===== config.mk =====
export PLATFORM = asap7
export DESIGN_NAME = seg_scan_ctrl
export DESIGN_NICKNAME = d
export VERILOG_FILES = /design/src/rtl/seg_scan_ctrl_pkg.sv /design/src/rtl/seg_prescaler.sv /design/src/rtl/seg_scan_ctrl.sv
export SDC_FILE = /design/constraint.sdc
export NUM_CORES = 1
export LEC_CHECK = 0
export CAP_MARGIN = 30
export CORE_ASPECT_RATIO = 1.25
export CORE_MARGIN = 2.5
export CORE_UTILIZATION = 60
export CORNER = WC
export CTS_CLUSTER_DIAMETER = 8
export DETAILED_ROUTE_END_ITERATION = 12
export DONT_BUFFER_PORTS = 1
export GPL_TIMING_DRIVEN = 0
export PLACE_DENSITY_LB_ADDON = 0.05
export SYNTH_ARGS = -nofsm -noshare
export SYNTH_HDL_FRONTEND = slang
export SYNTH_SLANG_ARGS = --single-unit

===== constraint.sdc =====
# times in ps, capacitances in fF
create_clock -name clk -period 558 [get_ports clk]
set_input_delay 111.6 -clock clk [delete_from_list [all_inputs] [get_ports clk]]
set_output_delay 111.6 -clock clk [all_outputs]
set_load 1 [all_outputs]

===== src/rtl/seg_scan_ctrl_pkg.sv =====
// Shared definitions for the seven-segment scan controller.
//   NIBBLE_W      : bits per displayed digit (hex nibble)
//   DEF_*         : default geometry/timing for the scan controller
//   an_level()    : maps a logical "digit on" to the physical anode level
package seg_scan_ctrl_pkg;

  localparam int NIBBLE_W          = 4;
  localparam int DEF_NUM_DIGITS    = 4;
  localparam int DEF_PRESCALE      = 50000;
  localparam int DEF_DEAD          = 2;
  localparam int DEF_AN_ACTIVE_LOW = 1;

  // Physical anode level for a logical enable; active-low boards invert.
  function automatic logic an_level(input logic on, input logic active_low);
    return on ^ active_low;
  endfunction

endpackage


===== src/rtl/seg_prescaler.sv =====
// Terminal-count prescaler for the digit slot timer.
//   clk, rst_n : clock, asynchronous active-low reset
//   cnt        : position inside the current slot, 0..PRESCALE-1
//   slot_tick  : high on the last cycle of a slot (cnt == PRESCALE-1)
module seg_prescaler
  import seg_scan_ctrl_pkg::*;
#(
  parameter int PRESCALE = DEF_PRESCALE,
  localparam int CW      = $clog2(PRESCALE)
) (
  input  logic          clk,
  input  logic          rst_n,
  output logic [CW-1:0] cnt,
  output logic          slot_tick
);

  localparam logic [CW-1:0] TC = CW'(PRESCALE - 1);

  logic [CW-1:0] cnt_q;
  logic [CW-1:0] cnt_d;

  always_comb begin
    slot_tick = (cnt_q == TC);
    cnt_d     = slot_tick ? '0 : cnt_q + 1'b1;
  end

  always_ff @(posedge clk or negedge rst_n) begin
    if (!rst_n) cnt_q <= '0;
    else        cnt_q <= cnt_d;
  end

  assign cnt = cnt_q;

endmodule


===== src/rtl/seg_scan_ctrl.sv =====
// Time-multiplexed scan controller for a multi-digit seven-segment display.
//   clk, rst_n : clock, asynchronous active-low reset
//   load       : 1-cycle strobe capturing value/dp_in (no back-pressure:
//                every strobe is accepted; the last one before a frame wrap
//                is the one that gets displayed)
//   value      : packed nibbles, digit 0 in bits [3:0]
//   dp_in      : decimal-point request per digit
//   blank_lz   : enable leading-zero blanking
//   bcd_out    : nibble for the digit being scanned (to external decoder)
//   dp_out     : decimal point for the digit being scanned
//   an         : one-hot digit enable, polarity set by AN_ACTIVE_LOW
//   frame_done : 1-cycle pulse, first cycle of each new frame
// All outputs are registered, so they lag the internal scan state by 1 cycle.
module seg_scan_ctrl
  import seg_scan_ctrl_pkg::*;
#(
  parameter int NUM_DIGITS    = DEF_NUM_DIGITS,
  parameter int PRESCALE      = DEF_PRESCALE,
  parameter int DEAD          = DEF_DEAD,
  parameter int AN_ACTIVE_LOW = DEF_AN_ACTIVE_LOW
) (
  input  logic                           clk,
  input  logic                           rst_n,
  input  logic                           load,
  input  logic [NIBBLE_W*NUM_DIGITS-1:0] value,
  input  logic [NUM_DIGITS-1:0]          dp_in,
  input  logic                           blank_lz,
  output logic [NIBBLE_W-1:0]            bcd_out,
  output logic                           dp_out,
  output logic [NUM_DIGITS-1:0]          an,
  output logic                           frame_done
);

  localparam int CW = $clog2(PRESCALE);
  localparam int DW = $clog2(NUM_DIGITS);
  localparam int VW = NIBBLE_W * NUM_DIGITS;

  localparam logic [CW-1:0]         DEAD_C   = CW'(DEAD);
  localparam logic [DW-1:0]         DIG_LAST = DW'(NUM_DIGITS - 1);
  localparam logic                  AN_LOW   = (AN_ACTIVE_LOW != 0);
  localparam logic [NUM_DIGITS-1:0] AN_OFF   = {NUM_DIGITS{AN_LOW}};

  logic [CW-1:0] cnt;
  logic          slot_tick;

  seg_prescaler #(.PRESCALE(PRESCALE)) u_prescaler (
    .clk       (clk),
    .rst_n     (rst_n),
    .cnt       (cnt),
    .slot_tick (slot_tick)
  );

  logic [DW-1:0]         digit_q,      digit_d;
  logic [VW-1:0]         disp_val_q,   disp_val_d;
  logic [NUM_DIGITS-1:0] disp_dp_q,    disp_dp_d;
  logic [VW-1:0]         pend_val_q,   pend_val_d;
  logic [NUM_DIGITS-1:0] pend_dp_q,    pend_dp_d;
  logic                  pend_valid_q, pend_valid_d;
  logic                  frame_done_q, frame_done_d;
  logic [NUM_DIGITS-1:0] an_q,         an_d;
  logic [NIBBLE_W-1:0]   bcd_q,        bcd_d;
  logic                  dp_q,         dp_d;

  logic frame_wrap;

  // Digit stepping and the pending/displayed value pipeline.
  always_comb begin
    frame_wrap   = slot_tick && (digit_q == DIG_LAST);
    digit_d      = digit_q;
    disp_val_d   = disp_val_q;
    disp_dp_d    = disp_dp_q;
    pend_val_d   = pend_val_q;
    pend_dp_d    = pend_dp_q;
    pend_valid_d = pend_valid_q;
    frame_done_d = frame_wrap;

    // Explicit wrap so non-power-of-2 digit counts work.
    if (slot_tick) digit_d = (digit_q == DIG_LAST) ? '0 : digit_q + 1'b1;

    if (load) begin
      pend_val_d   = value;
      pend_dp_d    = dp_in;
      pend_valid_d = 1'b1;
    end

    // A load on the wrap cycle goes straight to the display so it is not
    // held back a whole frame.
    if (frame_wrap) begin
      if (load) begin
        disp_val_d = value;
        disp_dp_d  = dp_in;
      end else if (pend_valid_q) begin
        disp_val_d = pend_val_q;
        disp_dp_d  = pend_dp_q;
      end
      pend_valid_d = 1'b0;
    end
  end

  // Per-slot output decode from the current scan position.
  logic                  all_zero;
  logic                  blanked;
  logic                  slot_on;
  logic [NIBBLE_W-1:0]   nib;
  logic                  dp_bit;

  always_comb begin
    nib      = '0;
    dp_bit   = 1'b0;
    all_zero = 1'b1;
    blanked  = 1'b0;
    for (int i = 0; i < NUM_DIGITS; i++) begin
      if (digit_q == DW'(i)) begin
        nib    = disp_val_q[i*NIBBLE_W +: NIBBLE_W];
        dp_bit = disp_dp_q[i];
      end
    end
    // Walk from the most significant digit down: a digit is a leading zero
    // when it and everything above it are zero. Digit 0 is never visited.
    for (int i = NUM_DIGITS - 1; i >= 1; i--) begin
      if (disp_val_q[i*NIBBLE_W +: NIBBLE_W] != '0) all_zero = 1'b0;
      if ((digit_q == DW'(i)) && all_zero) blanked = 1'b1;
    end
    slot_on = (cnt >= DEAD_C) && !(blank_lz && blanked);
    for (int i = 0; i < NUM_DIGITS; i++) begin
      an_d[i] = an_level(slot_on && (digit_q == DW'(i)), AN_LOW);
    end
    bcd_d = nib;
    dp_d  = slot_on && dp_bit;
  end

  always_ff @(posedge clk or negedge rst_n) begin
    if (!rst_n) begin
      digit_q      <= '0;
      disp_val_q   <= '0;
      disp_dp_q    <= '0;
      pend_val_q   <= '0;
      pend_dp_q    <= '0;
      pend_valid_q <= 1'b0;
      frame_done_q <= 1'b0;
      an_q         <= AN_OFF;
      bcd_q        <= '0;
      dp_q         <= 1'b0;
    end else begin
      digit_q      <= digit_d;
      disp_val_q   <= disp_val_d;
      disp_dp_q    <= disp_dp_d;
      pend_val_q   <= pend_val_d;
      pend_dp_q    <= pend_dp_d;
      pend_valid_q <= pend_valid_d;
      frame_done_q <= frame_done_d;
      an_q         <= an_d;
      bcd_q        <= bcd_d;
      dp_q         <= dp_d;
    end
  end

  assign bcd_out    = bcd_q;
  assign dp_out     = dp_q;
  assign an         = an_q;
  assign frame_done = frame_done_q;

endmodule


==> qor.csv, run 1 <==
metric,value,unit
status,"finished, final reports clean",
largest net degree at the start of global routing,70,
sequential cell area,26.2,um2
Synth top cells by count,"69 x DFFASRHQNx1, 38 x INVx1, 29 x AO21x1",
vias in the first global route,2682,
CP Capture Type,flop,
fin area,53.2,um2
"Slew Viols, Final",0,
drt via density,6.46,
switch share,0.307,
Lkg Pwr,527,nW
simple-gate share of the synthesized area,0.190,
Initial Util,0.630,
setup TNS,0,ps
Area after DPL,51.6,um2
largest cells by area after synthesis,"DFFASRHQNx1 56%, OR4x1 5.9%, AO21x1 5.4%, NOR2x1 5.1%, OA21x2 4.6%",
clock buffer count from CTS,9,
post-synthesis area per instance,0.158,um2
routed length on M3,379,um
cell count after synthesis,296,
Top Layer Used,M5,
Hold WS,14.8,ps
ys async rst share,1.00,
grt total ovfl,0,
H-tree depth,3,
Root Driver,BUFx2,
antenna cell count,0,
"Hold Vio Cnt, Final",0,
DRT Wirelength,831,um
first-pass GRT wire length,1320,um
post-synth top area cell,DFFASRHQNx1,
CTS tree,done,
Main synth FF type,DFFASRHQNx1,
IO Pins,34,
Seq cells post-synth,69,
VDD IR max,0.00113,V
post-synthesis xor/xnor area fraction,0.0413,
worst hold path class,in2reg,
Final Wtd Congestion,0.561,
Final #Nets,400,
initial DRC count,101,
Rows,35,
sequential area share after synthesis,0.561,
layout cell share with drive strength beyond 1,0.224,
Comb pwr share,0.078,
Clock transition at path regs,53,ps
"Distinct cells, synth",26,
"Clk Latency, worst-skew pair",96,ps
worst setup path category,reg2reg,
Yosys top cell area share,0.561,
Psw,48.5,uW
die width,12.9,um
Max-slew headroom,0.573,
top-count cell post-synth,DFFASRHQNx1,
antenna-violating nets left,0,
Critical Path Start Type,flop,
Mapped Area,46.6,um2
Synth warnings,1,
Chip Height,14.9,um
largest family of logic cells by synthesized area,simple AND/OR/NAND/NOR gates,
I/O Buffers,0,
M2 wire length,303,um
area growth from synthesis to layout,14.1,%
clk sink count,69,
adder-cell area share of the yosys netlist,0,
DR DRC count,0,
# fillers,378,
Max Clk Rate,2.14,GHz
post-synthesis compound-gate area fraction,0.141,
maximum root-to-sink buffer count,2,
Power Internal,109,uW
Worst Path Required,624,ps
worst slew pin tran,137,ps
average wire per standard cell,1.85,um
DR vias,2909,
Period minus WS final,468,ps
Setup Skew,11.8,ps
GRT Util Overall,0.0533,
crit path DAT,533,ps
pwr/cell area,2970,nW/um2
WL M4,96,um
Max Cap Violations,0,
fin crit share,0.838,
Worst Path Max Fanout,10,
Post-DP HPWL,619,um
core area,74.0,um2
# setup viols final,0,
Clk pwr share,0.428,
drt pass-1 iters,3,
postcts setup bufs,0,
sequential share of power,0.495,
RSZ-0062 raised after global routing,false,
die area,191,um2
Multi-input gate area,17.4,um2
[cell families after synthesis]
kind of cell           after synthesis
flip-flops                          69
AND/OR/NAND/NOR                     93
buffers and inverters               56
AO/OA/AOI/OAI                       65
other                                1
XOR/XNOR                            12
[per-stage QoR]
stage          std cells  setup WS (ps)  utilization  total power, mW
3_3_place_gp         434            106        0.698           0.0903
5_1_grt              450           71.9        0.719            0.163
2_1_floorplan        364            122            -           0.0894
6_report             450           90.2        0.719            0.158
3_5_place_dp         434            102        0.698           0.0903
4_1_cts              450           88.4        0.719            0.158
[final cells by class]
cell class | instances | area share
Timing Repair Buffer | 1 | 0.00329
Tap cell | 70 | 0.0384
Clock buffer | 13 | 0.0227
Tie cell | 69 | 0.0567
Buffer | 18 | 0.0266
Multi-Input combinational cell | 170 | 0.326
Inverter | 38 | 0.0312
Sequential cell | 69 | 0.492
Clock inverter | 2 | 0.00356
[repair_timing]
item / in CTS / in global routing
hold buffers: 1 / 0
setup endpoints to repair: 0 / 0
hold endpoints to repair: 69 / 0
[critical path: stages, from the launching register on]
cell and delay (ps):
DFFASRHQNx1 127, OR4x1 99, OR3x2 84, NOR3x1 30, BUFx2 55, OA21x2 41
[sequential cells by signal, summed over array words and instances, names as in the netlist]
register         flops
an                   4
pend_dp_q            4
bcd_out              4
digit_q              2
dp_out               1
pend_val_q          16
disp_dp_q            4
disp_val_q          16
pend_valid_q         1
frame_done           1
u_prescaler.cnt     16
[power by group through the flow]
stage | Clock (mW) | Sequential [mW] | Combinational (mW)
after global routing | 0.0713 | 0.0783 | 0.0132
final | 0.0676 | 0.0781 | 0.0123
after CTS | 0.0675 | 0.0781 | 0.0122
after floorplan | 0 | 0.0805 | 0.00889
after detailed placement | 0 | 0.0806 | 0.00977
after global placement | 0 | 0.0806 | 0.00971
[cell usage in the layout (no fill, tap or decap), drive strengths merged, types with 6 or more instances in the layout]
cell and count:
AO21 29, OA21 21, OA211 7, OR3 9
BUF 32, DFFASRHQN 69, NOR2 27, OR4 27
NAND2 9, XOR2 7, TIEHI 69, AND4 6
INV 40
[metal layers]
metal | vias up | track usage
M1 | 1082 | -
M2 | 1627 | 0.114
M3 | 175 | 0.0980
M4 | 25 | 0.0257
M5 | 0 | 0.0248
M6 | 0 | 0
M7 | - | 0
[path summary, 6_finish.rpt]
check,start,endpoint,slack [ps],cells past startpoint
max,u_prescaler.cnt[0],disp_val_q[14],90,5
min,value[0],pend_val_q[0],15,1
max reg2reg,u_prescaler.cnt[0],disp_val_q[14],90,5
min reg2reg,u_prescaler.cnt[0],u_prescaler.cnt[0],95,0
max in group asynchronous,rst_n,an[1],459,1
min in group asynchronous,rst_n,u_prescaler.cnt[13],26,1
Power figures use the tool's default switching activity.
==> run 2: changes to the inputs <==
Settings changed: CORE_UTILIZATION 60 to 57.
Clock period 558 ps to 390 ps, I/O delays scaled along.
==> qor.csv, run 2 (synthesized netlist as in run 1, its figures left out) <==
metric,value,unit,change
"commonest cells after routing, fill and taps aside","69 x DFFASRHQNx1, 69 x TIEHIx1, 60 x BUFx2, 38 x INVx1, 29 x AO21x1",,"was 69 x DFFASRHQNx1, 69 x TIEHIx1, 38 x INVx1, 29 x AO21x1"
Power Internal,164,uW,was 109 uW
Psw,65.9,uW,was 48.5 uW
largest net degree at the start of global routing,70,,unchanged
hold wc startpoint,value[9],,was value[0]
Max Cap Violations,0,,unchanged
crit path DAT,495,ps,was 533 ps
grt total ovfl,0,,unchanged
final std cells w/o fill,489,,was 450
maximum root-to-sink buffer count,2,,unchanged
"reg-to-reg slack, setup",-17,ps,was 90 ps
IO Pins,34,,unchanged
fin crit share,1.04,,was 0.838
cell count after placement,436,,was 434
routed length on M3,419,um,was 379 um
core area,78.2,um2,was 74.0 um2
sequential share of power,0.485,,was 0.495
Post-DP HPWL,625,um,was 619 um
Rows,36,,was 35
worst r2r src,u_prescaler.cnt[2],,was u_prescaler.cnt[0]
failing checks,setup timing,,
clock buffer count from CTS,9,,unchanged
M2 wire length,299,um,was 303 um
Chip Height,15.1,um,was 14.9 um
drt pass-1 iters,4,,was 3
Final Wtd Congestion,0.544,,was 0.561
# setup viols final,20,,was 0
GRT Util Overall,0.0542,,was 0.0533
initial DRC count,86,,was 101
Initial Util,0.596,,was 0.630
Max Clk Rate,2.46,GHz,was 2.14 GHz
"Endpoint, Worst Hold",pend_val_q[9],,was pend_val_q[0]
Max-slew headroom,0.554,,was 0.573
"Slew Viols, Final",0,,unchanged
CTS tree,done,,unchanged
Hold Crit Depth,2,,was 1
I/O Buffers,0,,unchanged
antenna-violating nets left,0,,unchanged
Lkg Pwr,583,nW,was 527 nW
layout cell share with drive strength beyond 1,0.295,,was 0.224
DR vias,3056,,was 2909
RSZ-0062 raised after global routing,true,,was false
Clk pwr share,0.427,,was 0.428
Final Worst Setup Slack,-17.3,ps,was 90.2 ps
Worst Path Required,478,ps,was 624 ps
vias in the first global route,2887,,was 2682
antenna cell count,0,,unchanged
DR DRC count,0,,unchanged
CP Capture Type,flop,,unchanged
Final #Nets,437,,was 400
Setup Skew,11.7,ps,was 11.8 ps
pwr/cell area,4110,nW/um2,was 2970 nW/um2
VDD IR max,0.00128,V,was 0.00113 V
worst r2r path cells,5,,unchanged
Period minus WS final,407,ps,was 468 ps
Clock transition at path regs,51,ps,was 53 ps
Critical Path Start Type,flop,,unchanged
worst setup path category,reg2reg,,unchanged
Comb pwr share,0.088,,was 0.078
area growth from synthesis to layout,20.5,%,was 14.1%
clk sink count,69,,unchanged
"Core Util, Final",0.718,,was 0.719
"Clk Latency, worst-skew pair",93,ps,was 96 ps
die width,13.1,um,was 12.9 um
setup TNS,-287,ps,was 0 ps
die area,198,um2,was 191 um2
worst slew pin tran,143,ps,was 137 ps
average wire per standard cell,1.74,um,was 1.85 um
first-pass GRT wire length,1400,um,was 1320 um
switch share,0.286,,was 0.307
"Hold Vio Cnt, Final",0,,unchanged
worst reg2reg path endpoint,disp_val_q[3],,was disp_val_q[14]
H-tree depth,3,,unchanged
Root Driver,BUFx2,,unchanged
DRT Wirelength,853,um,was 831 um
WL M4,84,um,was 96 um
Worst Path Max Fanout,10,,unchanged
worst hold path class,in2reg,,unchanged
drt via density,6.25,,was 6.46
# fillers,410,,was 378
status,"complete, but fails checks",,"was finished, final reports clean"
-- run 2: changes by cell type in the layout (fill, tap and decap cells not counted), sizes merged --
cell / before / now
BUF: 32 / 71
INV: 40 / 38
-- run 2: worst max-delay path, stage by stage (launching register included) --
cell	delay, ps
DFFASRHQNx1	105
OR4x2	79
OR3x2	76
BUFx3	49
OR4x1	60
OA21x2	29
-- run 2: how the worst max path moves through the flow --
stage | depth (start not counted) | start | end | slack, ps
after floorplan | 5 | u_prescaler.cnt[0] | u_prescaler.cnt[14] | -27
after detailed placement | 5 | u_prescaler.cnt[0] | disp_val_q[12] | -57
after CTS | 5 | u_prescaler.cnt[0] | disp_dp_q[1] | -14
final | 5 | u_prescaler.cnt[2] | disp_val_q[3] | -17
after global routing | 5 | u_prescaler.cnt[0] | disp_val_q[9] | -28
after global placement | 5 | u_prescaler.cnt[1] | disp_val_q[14] | -52
-- run 2: layout make-up --
type	instances	area, um2	area share
inverter	38	1.66	0.0296
buffer	16	1.37	0.0244
timing repair buffer	40	3.06	0.0545
sequential	69	26.2	0.465
multi-input combinational	170	17.4	0.309
tap	72	2.10	0.0374
tie	69	3.02	0.0537
clock buffer	15	1.46	0.0259
-- run 2: repair_timing --
item	in CTS	in global routing
hold buffers	22	0
hold endpoints to repair	89	0
setup buffers	13	5
pin swaps	3	6
endpoints found under the setup margin	32	27
-- run 2: metal layers --
layer,part of all wire,vias to the layer above,track usage
M2,0.35,1692,0.120
M4,0.098,28,0.0185
M6,0,0,0
M3,0.49,178,0.105
M5,0.056,2,0.0227
M7,0,-,0
M1,-,1156,-
-- run 2: power groups by stage --
stage	clock network (mW)	registers [mW]	logic [mW]
2_1_floorplan	0	0.115	0.0126
5_1_grt	0.105	0.112	0.0218
3_5_place_dp	0	0.115	0.0139
6_report	0.0985	0.112	0.0204
4_1_cts	0.0993	0.112	0.0203
3_3_place_gp	0	0.115	0.0137
-- run 2: per-stage QoR --
step | power [mW] | area, um2 | worst slack (ps) | hold WS (ps)
finish | 0.231 | 56.2 | -17.3 | 11.1
global route | 0.239 | 56.2 | -27.6 | 2.38
CTS | 0.231 | 56.1 | -14.1 | 9.15
global placement | 0.129 | 51.8 | -52.0 | 49.2
floorplan | 0.128 | 49.7 | -26.8 | 35.2
detailed placement | 0.129 | 51.8 | -57.4 | 49.8
